File: src/rtl/serial_detect_arbiter_if.sv
// Bundle between the four requesters, the shared two-ones detector and the arbiter.
// slave is the arbiter's view; master is the requester/detector side.
interface serial_detect_arbiter_if #(
  parameter int CW = 4
);
  logic [3:0]    req;
  logic [3:0]    w_in;
  logic [3:0]    gnt;
  logic          det_w;
  logic          det_clr;
  logic          det_z;
  logic          busy;
  logic          done;
  logic [1:0]    done_id;
  logic [CW-1:0] hit_cnt;

  modport master (
    output req, w_in, det_z,
    input  gnt, det_w, det_clr, busy, done, done_id, hit_cnt
  );

  modport slave (
    input  req, w_in, det_z,
    output gnt, det_w, det_clr, busy, done, done_id, hit_cnt
  );
endinterface

File: src/rtl/serial_detect_arbiter.sv
// Round-robin arbiter that streams BURST serial bits from the granted requester
// through a shared two-consecutive-ones detector and reports the hit count.
module serial_detect_arbiter #(
  parameter int BURST = 8,
  parameter int CW    = 4
) (
  input  logic                  clk,
  input  logic                  reset,
  serial_detect_arbiter_if.slave bus,
  output logic [2:0]            dbg_state_o
);

  localparam int KW = (BURST > 2) ? $clog2(BURST) : 1;
  localparam logic [KW-1:0] K_LAST = KW'(BURST - 1);

  typedef enum logic [2:0] {
    S_IDLE  = 3'd0,
    S_CLEAR = 3'd1,
    S_RUN   = 3'd2,
    S_DRAIN = 3'd3,
    S_DONE  = 3'd4
  } state_t;

  state_t        state_q;
  logic [1:0]    sel_q;
  logic [1:0]    last_id_q;
  logic [KW-1:0] k_q;
  logic [CW-1:0] acc_q;
  logic [3:0]    gnt_q;
  logic          busy_q;
  logic          done_q;
  logic          det_clr_q;
  logic [1:0]    done_id_q;
  logic [CW-1:0] hit_cnt_q;

  logic [1:0]    winner_d;
  logic [1:0]    cand_d;
  logic          found_d;

  // Handshake: req is level-sensitive with no ready; a requester is served when
  // gnt shows its bit and the burst ends on the single-cycle done pulse, so
  // nothing about req outside IDLE influences the FSM.
  always_comb begin
    winner_d = 2'd0;
    cand_d   = 2'd0;
    found_d  = 1'b0;
    for (int i = 0; i < 4; i++) begin
      cand_d = last_id_q + 2'(i + 1);
      if (!found_d && bus.req[cand_d]) begin
        winner_d = cand_d;
        found_d  = 1'b1;
      end
    end
  end

  always_ff @(posedge clk) begin
    if (reset) begin
      state_q   <= S_IDLE;
      sel_q     <= 2'd0;
      last_id_q <= 2'd3;
      k_q       <= '0;
      acc_q     <= '0;
      gnt_q     <= 4'b0000;
      busy_q    <= 1'b0;
      done_q    <= 1'b0;
      det_clr_q <= 1'b0;
      done_id_q <= 2'd0;
      hit_cnt_q <= '0;
    end else begin
      done_q <= 1'b0;
      unique case (state_q)
        S_IDLE: begin
          if (found_d) begin
            sel_q     <= winner_d;
            gnt_q     <= 4'b0001 << winner_d;
            busy_q    <= 1'b1;
            det_clr_q <= 1'b1;
            state_q   <= S_CLEAR;
          end
        end
        S_CLEAR: begin
          acc_q     <= '0;
          k_q       <= '0;
          det_clr_q <= 1'b0;
          state_q   <= S_RUN;
        end
        S_RUN: begin
          // det_z at k=0 still reflects the freshly cleared detector.
          if ((k_q != '0) && bus.det_z) begin
            acc_q <= acc_q + CW'(1);
          end
          if (k_q == K_LAST) begin
            state_q <= S_DRAIN;
          end else begin
            k_q <= k_q + KW'(1);
          end
        end
        S_DRAIN: begin
          gnt_q     <= 4'b0000;
          done_q    <= 1'b1;
          done_id_q <= sel_q;
          hit_cnt_q <= acc_q + CW'(bus.det_z);
          state_q   <= S_DONE;
        end
        S_DONE: begin
          last_id_q <= sel_q;
          busy_q    <= 1'b0;
          state_q   <= S_IDLE;
        end
        default: begin
          state_q <= S_IDLE;
        end
      endcase
    end
  end

  assign bus.gnt     = gnt_q;
  assign bus.busy    = busy_q;
  assign bus.done    = done_q;
  assign bus.done_id = done_id_q;
  assign bus.hit_cnt = hit_cnt_q;
  assign bus.det_clr = det_clr_q | reset;
  assign bus.det_w   = (state_q == S_RUN) ? bus.w_in[sel_q] : 1'b0;
  assign dbg_state_o = state_q;

  a_gnt_onehot0 : assert property (@(posedge clk) disable iff (reset)
    $onehot0(bus.gnt));
  a_det_w_run_only : assert property (@(posedge clk) disable iff (reset)
    (state_q != S_RUN) |-> !bus.det_w);
  a_busy_matches_state : assert property (@(posedge clk) disable iff (reset)
    bus.busy == (state_q != S_IDLE));

endmodule

File: src/flat_wrapper.sv
// flat-port wrapper written by rule: the top's interface ports become plain ports
module serial_detect_arbiter_flat 
#(
  parameter int BURST = 8,
  parameter int CW    = 4
)
  (clk, reset, dbg_state_o, bus_req, bus_w_in, bus_det_z, bus_gnt, bus_det_w, bus_det_clr, bus_busy, bus_done, bus_done_id, bus_hit_cnt);
  serial_detect_arbiter_if #(.CW(CW)) bus_i ();
  input  logic clk;
  input  logic reset;
  output logic [2:0] dbg_state_o;
  input wire logic [$bits(bus_i.req)-1:0] bus_req;
  input wire logic [$bits(bus_i.w_in)-1:0] bus_w_in;
  input wire logic [$bits(bus_i.det_z)-1:0] bus_det_z;
  output wire logic [$bits(bus_i.gnt)-1:0] bus_gnt;
  output wire logic [$bits(bus_i.det_w)-1:0] bus_det_w;
  output wire logic [$bits(bus_i.det_clr)-1:0] bus_det_clr;
  output wire logic [$bits(bus_i.busy)-1:0] bus_busy;
  output wire logic [$bits(bus_i.done)-1:0] bus_done;
  output wire logic [$bits(bus_i.done_id)-1:0] bus_done_id;
  output wire logic [$bits(bus_i.hit_cnt)-1:0] bus_hit_cnt;
  assign bus_i.req = bus_req;
  assign bus_i.w_in = bus_w_in;
  assign bus_i.det_z = bus_det_z;
  assign bus_gnt = bus_i.gnt;
  assign bus_det_w = bus_i.det_w;
  assign bus_det_clr = bus_i.det_clr;
  assign bus_busy = bus_i.busy;
  assign bus_done = bus_i.done;
  assign bus_done_id = bus_i.done_id;
  assign bus_hit_cnt = bus_i.hit_cnt;
  serial_detect_arbiter #(.BURST(BURST), .CW(CW)) u_core (.clk(clk), .reset(reset), .bus(bus_i), .dbg_state_o(dbg_state_o));
endmodule
File: config.mk
export PLATFORM = asap7
export DESIGN_NAME = serial_detect_arbiter_flat
export DESIGN_NICKNAME = d
export VERILOG_FILES = /design/src/rtl/serial_detect_arbiter_if.sv /design/src/rtl/serial_detect_arbiter.sv /design/src/flat_wrapper.sv
export SDC_FILE = /design/constraint.sdc
export NUM_CORES = 1
export LEC_CHECK = 0
export BUFFER_PORTS_ARGS = -buffer_cell BUFx2_ASAP7_75t_R
export CAP_MARGIN = 25
export CELL_PAD_IN_SITES_DETAIL_PLACEMENT = 0
export CELL_PAD_IN_SITES_GLOBAL_PLACEMENT = 1
export CORE_ASPECT_RATIO = 0.9
export CORE_MARGIN = 0.5
export CORE_UTILIZATION = 40
export CORNER = BC
export CTS_BUF_LIST = BUFx8_ASAP7_75t_R BUFx16f_ASAP7_75t_R
export DETAILED_ROUTE_END_ITERATION = 8
export HOLD_SLACK_MARGIN = 15.0
export PLACE_DENSITY_LB_ADDON = 0.1
export RECOVER_POWER = 25
export SETUP_SLACK_MARGIN = 15.0
export SLEW_MARGIN = 20
export SYNTH_ARGS = -nofsm -noshare
export SYNTH_HDL_FRONTEND = slang
export SYNTH_SLANG_ARGS = --single-unit
File: constraint.sdc
# times in ps, capacitances in fF
create_clock -name clk -period 377 [get_ports clk]
set_input_delay 75.4 -clock clk [delete_from_list [all_inputs] [get_ports clk]]
set_output_delay 75.4 -clock clk [all_outputs]
set_load 2 [all_outputs]
### Word level (Yosys, flattened, before mapping)

Cells that the tools add are included.

| cells by class | value |
|---|---|
| $add $sub $neg | 6 |
| magnitude comparators | 5 |
| eq/ne operators | 9 |
| shift-type cells | 1 |
| muxes and demuxes | 32 |
| bitwise gates (word level) | 1 |
| reduce and logical (&&, ||, !) cells | 20 |

Operators by type and width:

| kind | count |
|---|---|
| one-hot mux 4 bit (2 select lines) | 2 |
| less-than comparator 2 x 3 -> 1 bit (second input constant) | 5 |
| AND reduction 2 bit | 7 |
| 2-to-1 mux 1 bit | 12 |
| one-hot mux 3 bit (4 select lines) | 1 |
| binary-select mux 1 bit (select 2 bit) | 5 |
| 2-to-1 mux 3 bit | 3 |
| 2-to-1 mux 2 bit | 4 |
| 2-to-1 mux 4 bit | 2 |
| nonzero test 2 bit | 4 |
| == test 3 x 2 -> 1 bit (second input constant) | 2 |
| == test 3 bit (second input constant) | 2 |
| != test 2 x 1 -> 1 bit (second input constant) | 3 |
| one-hot mux 3 bit (2 select lines) | 1 |
| adder 2 bit (second input constant) | 2 |
| adder 4 x 1 -> 4 bit | 1 |
| adder 4 x 1 -> 4 bit (second input constant) | 1 |
| logical AND 1 bit | 4 |
| one-hot mux 1 bit (2 select lines) | 2 |
| << shifter 1 x 2 -> 4 bit (first input constant) | 1 |
| adder 3 x 1 -> 3 bit (second input constant) | 1 |
| == test 3 x 1 -> 1 bit (second input constant) | 1 |
| zero test 1 bit | 3 |
| zero test 3 bit | 1 |
| 4 further kinds | 4 |

| storage, ports and cells | value |
|---|---|
| bits in registers | 27 |
| input bits | 11 |
| output and inout bits | 17 |
| word-level logic and storage cells | 85 |

### Longest topological paths before layout

Gate-level depths: netlist of the first run.

| depth | value |
|---|---|
| depth in word-level cells | 16 |
| mapped depth | 7 |
| mapped depth without buffers | 5 |

### Worst setup path before layout of the first run

OpenSTA, ideal clock, no wires.

| timing path | value |
|---|---|
| path kind | in2out |
| start | in reset |
| end | out bus_det_clr |
| data arrival time | 153.7 ps |
| required time | 301.6 ps |
| setup slack | 147.9 ps |
| cell stages on the path | 4 |
| cells stage by stage | BUFx3 > INVx1 > BUFx2 > NAND2x1 |

| between the ends | value |
|---|---|
| word-level cells in the longest chain between the ends | 1 |

Ends and longest elaborated chain:

| item | RTL line | RTL |
|---|---|---|
| start: declaration | flat_wrapper.sv:10 | `input logic reset;` |
| OR 1 bit | serial_detect_arbiter.sv:122 | `assign bus.det_clr = det_clr_q \| reset;` |
| end: declaration | flat_wrapper.sv:17 | `output wire logic [$bits(bus_i.det_clr)-1:0] bus_det_clr;` |

No other way between the ends.

### Worst setup path in the final report of the first run

| timing path | value |
|---|---|
| start | reg u_core.state_q[2] (netlist: u_core.dbg_state_o[2]) |
| end | out bus_det_w |

| between the ends | value |
|---|---|
| word-level cells in the longest chain between the ends | 2 |

Ends and longest elaborated chain:

| item | RTL line | RTL |
|---|---|---|
| start: declaration | serial_detect_arbiter.sv:24 | `state_t state_q;` |
| start signal: assignment | serial_detect_arbiter.sv:58 | `state_q <= S_IDLE;` |
| start signal: assignment | serial_detect_arbiter.sv:78 | `state_q <= S_CLEAR;` |
| start signal: assignment | serial_detect_arbiter.sv:85 | `state_q <= S_RUN;` |
| == test 3 x 2 -> 1 bit | serial_detect_arbiter.sv:123 | `assign bus.det_w = (state_q == S_RUN) ? bus.w_in[sel_q] : 1'b0;` |
| 2-to-1 mux 1 bit | serial_detect_arbiter.sv:123 |  |
| end: declaration | flat_wrapper.sv:16 | `output wire logic [$bits(bus_i.det_w)-1:0] bus_det_w;` |

No other way between the ends.

==> summary.md, run 1 <==
| Metric | Value |
|---|---|
| Status | `completed` |
| Final setup viols | `0` |
| Most frequent cells in the layout | `INVx1, BUFx2, DFFHQNx1` |
| Reg clk slew, reported paths | `17 ps` |
| Commonest non-fill, non-tap cell in the layout | `INVx1` |
| Peak Freq | `3890 MHz` |
| Crit start category | `flip-flop` |
| Cts hold-fix bufs | `0` |
| Number of nets in the layout | `200` |
| Synth unique cells | `33` |
| Hold_sp | `u_core.bus.gnt[3]` |
| H-tree Lvls | `1` |
| Clock power frac | `0.291` |
| P_sw | `0.1009 mW` |
| RSZ-0062 raised after global routing | `no` |
| Share of cells above drive strength 1 | `0.3511` |
| Power Dens Cells | `13910 nW/um^2` |
| P_int | `0.2345 mW` |
| Synthesis warning total | `1` |
| GRT Util Overall | `0.06994` |
| Crit path from | `u_core.dbg_state_o[2]` |
| Setup TNS | `0 ps` |
| CTS Sinks | `27` |
| FP Rows | `25` |
| Via/cell ratio | `6.017` |
| Post-Route WL | `355 microns` |
| Worst Tran Pin Value | `88.85 ps` |
| Peak supply drop | `4651 uV` |
| CP arrival | `182 ps` |
| RR Startpoint | `u_core.dbg_state_o[2]` |
| DP Wirelength | `279.9 microns` |
| Lkg Pwr | `14.72 nW` |
| Highest-delay cell along the critical path | `DFFHQNx1` |
| IO buf count | `27` |
| Post-CTS resize count | `0` |
| Area contributors post-synth | `DFFHQNx1, INVx1, NAND2x1` |
| Seq pwr share | `0.434` |
| Placed insts | `234` |
| Critical Path Fanout Max | `11` |
| Clock Path Buffers | `2` |
| Seq/Total Area, Yosys | `0.3787` |
| Hold Violations, Final | `0` |
| Synth top area share | `0.3787` |
| Critical-path cell list | `AND3x1, OA211x2, BUFx2` |
| Power Total | `0.3354 mW` |
| Final Wtd Congestion | `0.5196` |
| Wire per inst | `1.492 microns` |
| Worst setup path category | `reg -> out` |
| Combinational power share | `0.274` |
| Slew Limit Fails | `0` |
| Syn_area_per_cell | `0.1252 sq um` |
| CTS tree | `built` |
| DR iter-0 viols | `9` |
| Largest net degree at the start of global routing | `19` |
| Clk_skew | `2.936 ps` |
| Ports | `28` |
| Final Cycle Share | `0.6819` |
| Root Driver | `BUFx8` |
| Area added between synthesis and finish | `15.99%` |
| Starting density of the core | `0.4104` |
| Max-Cap Viols | `0` |
| DRC | `0` |
| Crit path time final | `257.1 ps` |
| CTS Buf Count | `3` |
| Clock Latency Late Sink | `37 ps` |
| Die height | `7.839 microns` |
| Hold slack | `36.20 ps` |
| Max-slew headroom | `0.7223` |
| FILL cells | `272` |
| Vias in the first global route | `1367` |
| CP required | `302 ps` |
| Syn Inst Count | `166` |
| CP Capture Type | `output pin` |
| ANT cells | `0` |
| Synthesized cell area | `20.79 sq um` |
| Die ar. | `67.41 sq um` |
| Grt ovf | `0` |
| Class of the tightest hold or removal check | `reg -> reg` |
| Core ar. | `50.67 sq um` |
| Drt pass-1 iters | `2` |
| # Post-CTS Setup Buffers | `0` |
| Global-route wire length before repair | `598 microns` |
| Synth Net Count | `177` |
| CP peak stage delay | `63 ps` |
| Via count of the routed design | `1432` |
| Switching Share | `0.3008` |
| ANT nets after route | `0` |
| Biggest area consumer among synthesized cells | `DFFHQNx1` |
| Non-filler cells in the finished layout | `238` |
| Chip width | `8.599 microns` |
| Synth Register Bits | `27` |
-- layout make-up --
type / count / area [sq um] / share of cell area
sequential: 27 / 7.873 / 0.3265
timing repair buffer: 27 / 1.968 / 0.08162
inverter: 31 / 1.458 / 0.06046
clock buffer: 4 / 0.8456 / 0.03507
tap: 50 / 1.458 / 0.06046
multi-input combinational: 99 / 10.51 / 0.4359
-- critical path: cells and delay by family (launching register included) --
| family | cells | cell delay (ps) |
|---|---|---|
| flip-flops | 1 | 63 |
| AO/OA/AOI/OAI | 1 | 33 |
| AND/OR/NAND/NOR | 1 | 33 |
| buffers and inverters | 1 | 16 |
-- worst paths after layout --
check | slack [ps] | cells past startpoint | end
max reg2reg | 196 | 5 | u_core.bus.gnt[0]
max | 120 | 3 | bus_det_w
min | 36 | 1 | u_core.bus.gnt[3]
min reg2reg | 36 | 1 | u_core.bus.gnt[3]
-- layer usage --
| metal | wire, microns | GRT usage | up-vias |
|---|---|---|---|
| M1 | - | - | 597 |
| M2 | 148 | 0.1516 | 758 |
| M3 | 174 | 0.1413 | 62 |
| M4 | 21 | 0.02458 | 15 |
| M5 | 10 | 0.02012 | 0 |
| M6 | 0 | 0 | 0 |
| M7 | 0 | 0 | - |
-- state kept, by name, summed over array words and instances, names as in the netlist, 2 cells and up --
register / count
u_core.acc_q: 4
u_core.bus.done_id: 2
u_core.bus.gnt: 4
u_core.bus.hit_cnt: 4
u_core.dbg_state_o: 3
u_core.k_q: 3
u_core.last_id_q: 2
u_core.sel_q: 2
-- cell usage after synthesis --
master	count
INVx1	28
DFFHQNx1	27
NAND2x1	13
AND2x2	9
AND3x1	9
AO21x1	9
OA211x2	9
NOR2x1	5
OA21x2	5
OAI22x1	5
OR3x1	5
BUFx2	4
BUFx3	4
OAI21x1	3
OR4x1	3
AND3x2	2
AND4x1	2
AO221x1	2
AO22x1	2
AOI21x1	2
INVx3	2
NAND3x1	2
OR2x2	2
XNOR2x2	2
XOR2x2	2
AND5x2	1
AO32x1	1
AOI211x1	1
AOI221x1	1
BUFx4f	1
INVx4	1
NAND2x2	1
OR2x4	1
-- per-stage QoR --
stage / utilization / setup WS (ps) / instance area, sq um
floorplan: - / 147.9 / 20.79
global placement: 0.4630 / 124.0 / 23.46
detailed placement: 0.4630 / 123.1 / 23.46
CTS: 0.4797 / 123.0 / 24.30
global route: 0.4760 / 115.4 / 24.12
finish: 0.4760 / 119.9 / 24.12
-- logic make-up after synthesis --
family          Yosys count  synth area share
compound gates           40            0.2265
simple gates             55            0.2574
flops                    27            0.3787
buf+inv                  40            0.1066
xor+xnor                  4           0.03086
-- power groups by stage --
stage          Clock (mW)  Sequential [mW]  Combinational [mW]
2_1_floorplan           0            0.141              0.0879
3_3_place_gp            0            0.149              0.0919
3_5_place_dp            0            0.150              0.0927
4_1_cts            0.0983            0.146              0.0931
5_1_grt             0.101            0.147              0.0967
6_report           0.0977            0.146              0.0920
(Power assumes the default switching activity.)
==> run 2: changes to the inputs <==
==> constraint.sdc (replaced) <==
# times in ps, capacitances in fF
create_clock -name clk -period 240 [get_ports clk]
set_input_delay 48 -clock clk [delete_from_list [all_inputs] [get_ports clk]]
set_output_delay 48 -clock clk [all_outputs]
set_load 2 [all_outputs]
==> summary.md, run 2 (same netlist as run 1, synthesis figures left out) <==
| Metric | Value |
|---|---|
| Status | `completed` |
| Delay-heaviest family, CP | `flip-flops` |
| RSZ-0062 raised after global routing | `no` |
| RR Startpoint | `u_core.dbg_state_o[2]` |
| Via count of the routed design | `1411 (-1.5%)` |
| Root Driver | `BUFx8` |
| GRT Util Overall | `0.06997 (about the same)` |
| Number of nets in the layout | `201 (+0.50%)` |
| Chip width | `8.599 microns (unchanged)` |
| Largest net degree at the start of global routing | `17 (-2)` |
| Final Wtd Congestion | `0.5344 (+2.8%)` |
| Global-route wire length before repair | `593 microns (-0.84%)` |
| H-tree Lvls | `1 (unchanged)` |
| Hold_sp | `reset` |
| Starting density of the core | `0.4104 (unchanged)` |
| M2 wire length | `162 microns (+9.5%)` |
| Buf/Inv on CP | `1 (unchanged)` |
| Post-Route WL | `355 microns (unchanged)` |
| Area added between synthesis and finish | `17.25%` |
| Drt pass-1 iters | `3 (+1)` |
| Worst Tran Pin Value | `68.60 ps (-20.25 ps)` |
| Critical Path Fanout Max | `11 (unchanged)` |
| CTS Sinks | `27 (unchanged)` |
| M3 routed wirelength | `162 microns (-6.9%)` |
| Clock Path Buffers | `2 (unchanged)` |
| Vias in the first global route | `1366 (-0.073%)` |
| Worst setup path category | `reg -> out` |
| Die ar. | `67.41 sq um (unchanged)` |
| Ports | `28 (unchanged)` |
| ANT nets after route | `0 (unchanged)` |
| Max-Cap Viols | `0 (unchanged)` |
| DR iter-0 viols | `15 (+6)` |
| Critical-path cell list | `AND3x2, OA211x2, BUFx2` |
| Peak Freq | `4480 MHz` |
| DRC | `0 (unchanged)` |
| Slew Limit Fails | `0 (unchanged)` |
| Highest-delay cell along the critical path | `DFFHQNx1` |
| DP Wirelength | `279.1 microns (-0.29%)` |
| Lkg Pwr | `14.86 nW (+0.95%)` |
| CP required | `192 ps (-110 ps)` |
| Max-slew headroom | `0.7856 (+0.06327)` |
| Wire per inst | `1.485 microns (-0.42%)` |
| Power Total | `0.5270 mW (+57%)` |
| Crit path from | `u_core.dbg_state_o[2]` |
| Reg clk slew, reported paths | `15 ps (-2 ps)` |
| Most frequent cells in the layout | `INVx1, BUFx2, DFFHQNx1` |
| Class of the tightest hold or removal check | `in -> reg` |
| Non-filler cells in the finished layout | `239 (+0.42%)` |
| Placed insts | `235 (+0.43%)` |
| CP Capture Type | `output pin` |
| CTS tree | `built` |
| Via/cell ratio | `5.904 (-1.9%)` |
| Clk_skew | `1.870 ps (-1.066 ps)` |
| Fin util | `0.4812 (+0.005180)` |
| Grt ovf | `0 (unchanged)` |
| Final Cycle Share | `0.9300` |
| CP arrival | `175 ps (-6 ps)` |
| Crit path time final | `223.2 ps` |
| Share of cells above drive strength 1 | `0.3651 (+0.01402)` |
| ANT cells | `0 (unchanged)` |
| IO buf count | `27 (unchanged)` |
| Setup TNS | `0 ps (unchanged)` |
| Power Dens Cells | `21620 nW/um^2 (+55%)` |
| Hold Violations, Final | `0 (unchanged)` |
| Clock Latency Late Sink | `35 ps (-2 ps)` |
| Peak supply drop | `5165 uV (+11%)` |
| M4 WL | `21 microns (unchanged)` |
| Die height | `7.839 microns (unchanged)` |
| FP Rows | `25 (unchanged)` |
| CTS Buf Count | `3 (unchanged)` |
| Final setup viols | `0 (unchanged)` |
| Core ar. | `50.67 sq um (unchanged)` |
| CP peak stage delay | `63 ps (about the same)` |
| Crit start category | `flip-flop` |
==> run 2: cell count changes in the layout (fill, tap and decap cells not counted) <==
cell / previous run / this run
DFFHQNx2: 0 / 1
AND5x1: 1 / 0
DFFHQNx1: 27 / 26
AND5x2: 0 / 1
BUFx2: 27 / 28
==> run 2: worst paths after layout <==
path,slack (ps),to,cells after the start
worst min register to register,36,u_core.bus.gnt[2],1
worst max-delay path,17,bus_det_w,3
worst min-delay path,31,u_core.acc_q[0],2
worst max register to register,57,u_core.bus.gnt[1],5
==> run 2: report_power, final <==
group	internal, mW	total (mW)	switching (mW)
sequential	0.204	0.230	0.0264
clock	0.0944	0.151	0.0568
combinational	0.0715	0.146	0.0744
total	0.369	0.527	0.158
==> run 2: per-layer routing <==
layer / vias to the layer above / global-route usage / share of wire
M7: - / 0 / 0
M3: 55 / 0.1354 / 0.46
M4: 13 / 0.02578 / 0.059
M6: 0 / 0 / 0
M5: 0 / 0.01476 / 0.023
M2: 744 / 0.1618 / 0.46
M1: 599 / - / -
==> run 2: cell type report <==
| type | count | area [sq um] |
|---|---|---|
| Tap cell | 50 | 1.458 |
| Clock buffer | 4 | 0.8456 |
| Fill cell | 277 | 26.29 |
| Timing Repair Buffer | 28 | 2.041 |
| Multi-Input combinational cell | 99 | 10.69 |
| Inverter | 31 | 1.458 |
| Sequential cell | 27 | 7.888 |
==> run 2: what timing repair did <==
item / CTS / global route
endpoints found under the setup margin: 0 / 1
hold buffers: 0 / 0
setup buffers: 0 / 0
gates resized for setup: 0 / 2
==> run 2: through the flow <==
stage               setup WS (ps)  hold slack (ps)  instance area, sq um
floorplan                   65.74            34.48                 20.79
global placement            48.68            35.67                 23.55
detailed placement          49.37            35.61                 23.55
CTS                         16.53            31.11                 24.39
global route                12.29            32.71                 24.38
finish                      16.81            31.14                 24.38
==> run 3: changes to the inputs <==
--- a/config.mk
+++ b/config.mk
@@ -5,7 +5,7 @@
 export SDC_FILE = /design/constraint.sdc
 export NUM_CORES = 1
 export LEC_CHECK = 0
-export BUFFER_PORTS_ARGS = -buffer_cell BUFx2_ASAP7_75t_R
+export BUFFER_PORTS_ARGS = -buffer_cell BUFx4_ASAP7_75t_R
 export CAP_MARGIN = 25
 export CELL_PAD_IN_SITES_DETAIL_PLACEMENT = 0
 export CELL_PAD_IN_SITES_GLOBAL_PLACEMENT = 1
@@ -19,7 +19,6 @@
 export PLACE_DENSITY_LB_ADDON = 0.1
 export RECOVER_POWER = 25
 export SETUP_SLACK_MARGIN = 15.0
-export SLEW_MARGIN = 20
 export SYNTH_ARGS = -nofsm -noshare
 export SYNTH_HDL_FRONTEND = slang
 export SYNTH_SLANG_ARGS = --single-unit
==> summary.md, run 3 (same netlist as run 1, synthesis figures left out) <==
| Metric | Value |
|---|---|
| Max-Cap Viols | `0 (unchanged)` |
| Ports | `28 (unchanged)` |
| Worst r2r dst | `u_core.bus.gnt[1]` |
| Reg clk slew, reported paths | `14 ps (about the same)` |
| Final worst slack | `11.99 ps (-4.817 ps)` |
| Critical Path Fanout Max | `11 (unchanged)` |
| DP Wirelength | `280.7 microns (+0.57%)` |
| CP arrival | `180 ps (+5 ps)` |
| Vias in the first global route | `1348 (-1.3%)` |
| Final Wtd Congestion | `0.5082 (-4.9%)` |
| Peak supply drop | `3787 uV (-27%)` |
| Final Cycle Share | `0.9500 (+0.02007)` |
| DR iter-0 viols | `20 (+5)` |
| Root Driver | `BUFx8` |
| Clock power frac | `0.222 (-0.065)` |
| Clk_skew | `1.227 ps (-0.6436 ps)` |
| Pre-CTS WS | `51.07 ps (+1.698 ps)` |
| Buf/Inv on CP | `1 (unchanged)` |
| Largest net degree at the start of global routing | `15 (-2)` |
| Crit start category | `flip-flop` |
| Crit path time final | `228.0 ps (+4.817 ps)` |
| Reg2reg path depth | `5 (unchanged)` |
| Clock Path Buffers | `2 (unchanged)` |
| Seq. cell area | `7.902 sq um (+0.18%)` |
| Drt pass-1 iters | `2 (-1)` |
| Status | `completed` |
| Wire per inst | `1.464 microns (-1.4%)` |
| Power Total | `0.4982 mW (-5.5%)` |
| FP Rows | `25 (unchanged)` |
| Starting density of the core | `0.4104 (unchanged)` |
| Global-route wire length before repair | `589 microns (-0.67%)` |
| IO buf count | `27 (unchanged)` |
| P_int | `0.3451 mW (-6.6%)` |
| Area added between synthesis and finish | `19.85%` |
| Reg2reg setup slack | `56 ps (about the same)` |
| Share of cells above drive strength 1 | `0.3651 (unchanged)` |
| Delay-heaviest family, CP | `flip-flops` |
| FILL cells | `286 (+3.2%)` |
| CTS Sinks | `27 (unchanged)` |
| Die height | `7.839 microns (unchanged)` |
| Combinational power share | `0.315 (+0.038)` |
| Via count of the routed design | `1413 (+0.14%)` |
| Seq pwr share | `0.463 (+0.027)` |
| Worst Tran Pin Value | `71.13 ps (+2.530 ps)` |
| Most frequent cells in the layout | `INVx1, BUFx4, DFFHQNx1` |
| Lkg Pwr | `15.53 nW (+4.5%)` |
| Critical-path cell list | `AND3x2, OA211x2, BUFx4` |
| Design Area, Final | `24.92 sq um (+2.2%)` |
| CP peak stage delay | `64 ps (about the same)` |
| CTS Buf Count | `3 (unchanged)` |
| Clock Latency Late Sink | `35 ps (about the same)` |
| Class of the tightest hold or removal check | `in -> reg` |
| DRC | `0 (unchanged)` |
| Hold Violations, Final | `0 (unchanged)` |
| Footprint of the multi-input gates | `10.69 sq um (unchanged)` |
| ANT nets after route | `0 (unchanged)` |
| H-tree Lvls | `1 (unchanged)` |
| Grt ovf | `0 (unchanged)` |
| Hold slack | `30.58 ps (-0.5618 ps)` |
| RR Startpoint | `u_core.dbg_state_o[2]` |
| Via/cell ratio | `5.912 (+0.14%)` |
| P_sw | `0.1531 mW (-2.8%)` |
| Power Dens Cells | `19990 nW/um^2 (-7.5%)` |
| GRT Util Overall | `0.06930 (-0.0006709)` |
| Setup TNS | `0 ps (unchanged)` |
| Core ar. | `50.67 sq um (unchanged)` |
| Post-DP Area | `24.33 sq um (+3.3%)` |
| CTS tree | `built` |
| Number of nets in the layout | `201 (unchanged)` |
| Worst Hold End | `u_core.acc_q[0]` |
| Commonest non-fill, non-tap cell in the layout | `INVx1` |
| Peak Freq | `4386 MHz (-2.1%)` |
| Max-slew headroom | `0.7777 (-0.007905)` |
| Die ar. | `67.41 sq um (unchanged)` |
| Chip width | `8.599 microns (unchanged)` |
| ANT cells | `0 (unchanged)` |
| Switching Share | `0.3073 (+0.008394)` |
| Hold_sp | `reset` |
| CP required | `192 ps (about the same)` |
| CP Capture Type | `output pin` |
| Final setup viols | `0 (unchanged)` |
| Worst Hold Path Cells | `2 (unchanged)` |
| RSZ-0062 raised after global routing | `no` |
| Highest-delay cell along the critical path | `DFFHQNx1` |
| Slew Limit Fails | `0 (unchanged)` |
| Worst setup path category | `reg -> out` |
| Post-Route WL | `350 microns (-1.4%)` |
-- run 3: area by class of cell --
type | instances | area share
Clock buffer | 3 | 0.02106
Clock inverter | 1 | 0.001755
Inverter | 31 | 0.05851
Multi-Input combinational cell | 99 | 0.4289
Sequential cell | 27 | 0.3171
Tap cell | 50 | 0.05851
Timing Repair Buffer | 28 | 0.1141
-- run 3: power by group through the flow --
| stage | registers [mW] | logic [mW] | clock network [mW] |
|---|---|---|---|
| floorplan | 0.222 | 0.138 | 0 |
| global placement | 0.235 | 0.156 | 0 |
| detailed placement | 0.235 | 0.158 | 0 |
| CTS | 0.230 | 0.158 | 0.113 |
| global route | 0.232 | 0.164 | 0.117 |
| finish | 0.231 | 0.157 | 0.111 |
-- run 3: how the worst max path moves through the flow --
stage / start / endpoint / slack (ps) / cells after the start
4_1_cts: u_core.dbg_state_o[1] / bus_det_w / 17 / 4
3_3_place_gp: bus_w_in[0] / bus_det_w / 52 / 6
2_1_floorplan: reset / bus_det_clr / 66 / 4
6_report: u_core.dbg_state_o[2] / bus_det_w / 12 / 3
3_5_place_dp: bus_w_in[0] / bus_det_w / 51 / 6
5_1_grt: u_core.dbg_state_o[2] / bus_det_w / 9 / 3
-- run 3: stage by stage --
stage            util  std cells
2_1_floorplan       -        166
3_3_place_gp   0.4803        235
3_5_place_dp   0.4803        235
4_1_cts        0.4918        239
5_1_grt        0.4918        239
6_report       0.4918        239
-- run 3: timing repair --
action                     in CTS  in global routing
setup endpoints to repair       1                  1
hold buffers                    0                  0
setup buffers                   0                  0
gates resized for setup         1                  2
-- run 3: per-layer routing --
layer  vias up  wire, microns  GRT usage
M5           0             10    0.02213
M3          48            168     0.1398
M2         751            154     0.1512
M7           -              0          0
M4          15             16    0.02158
M6           0              0          0
M1         599              -          -
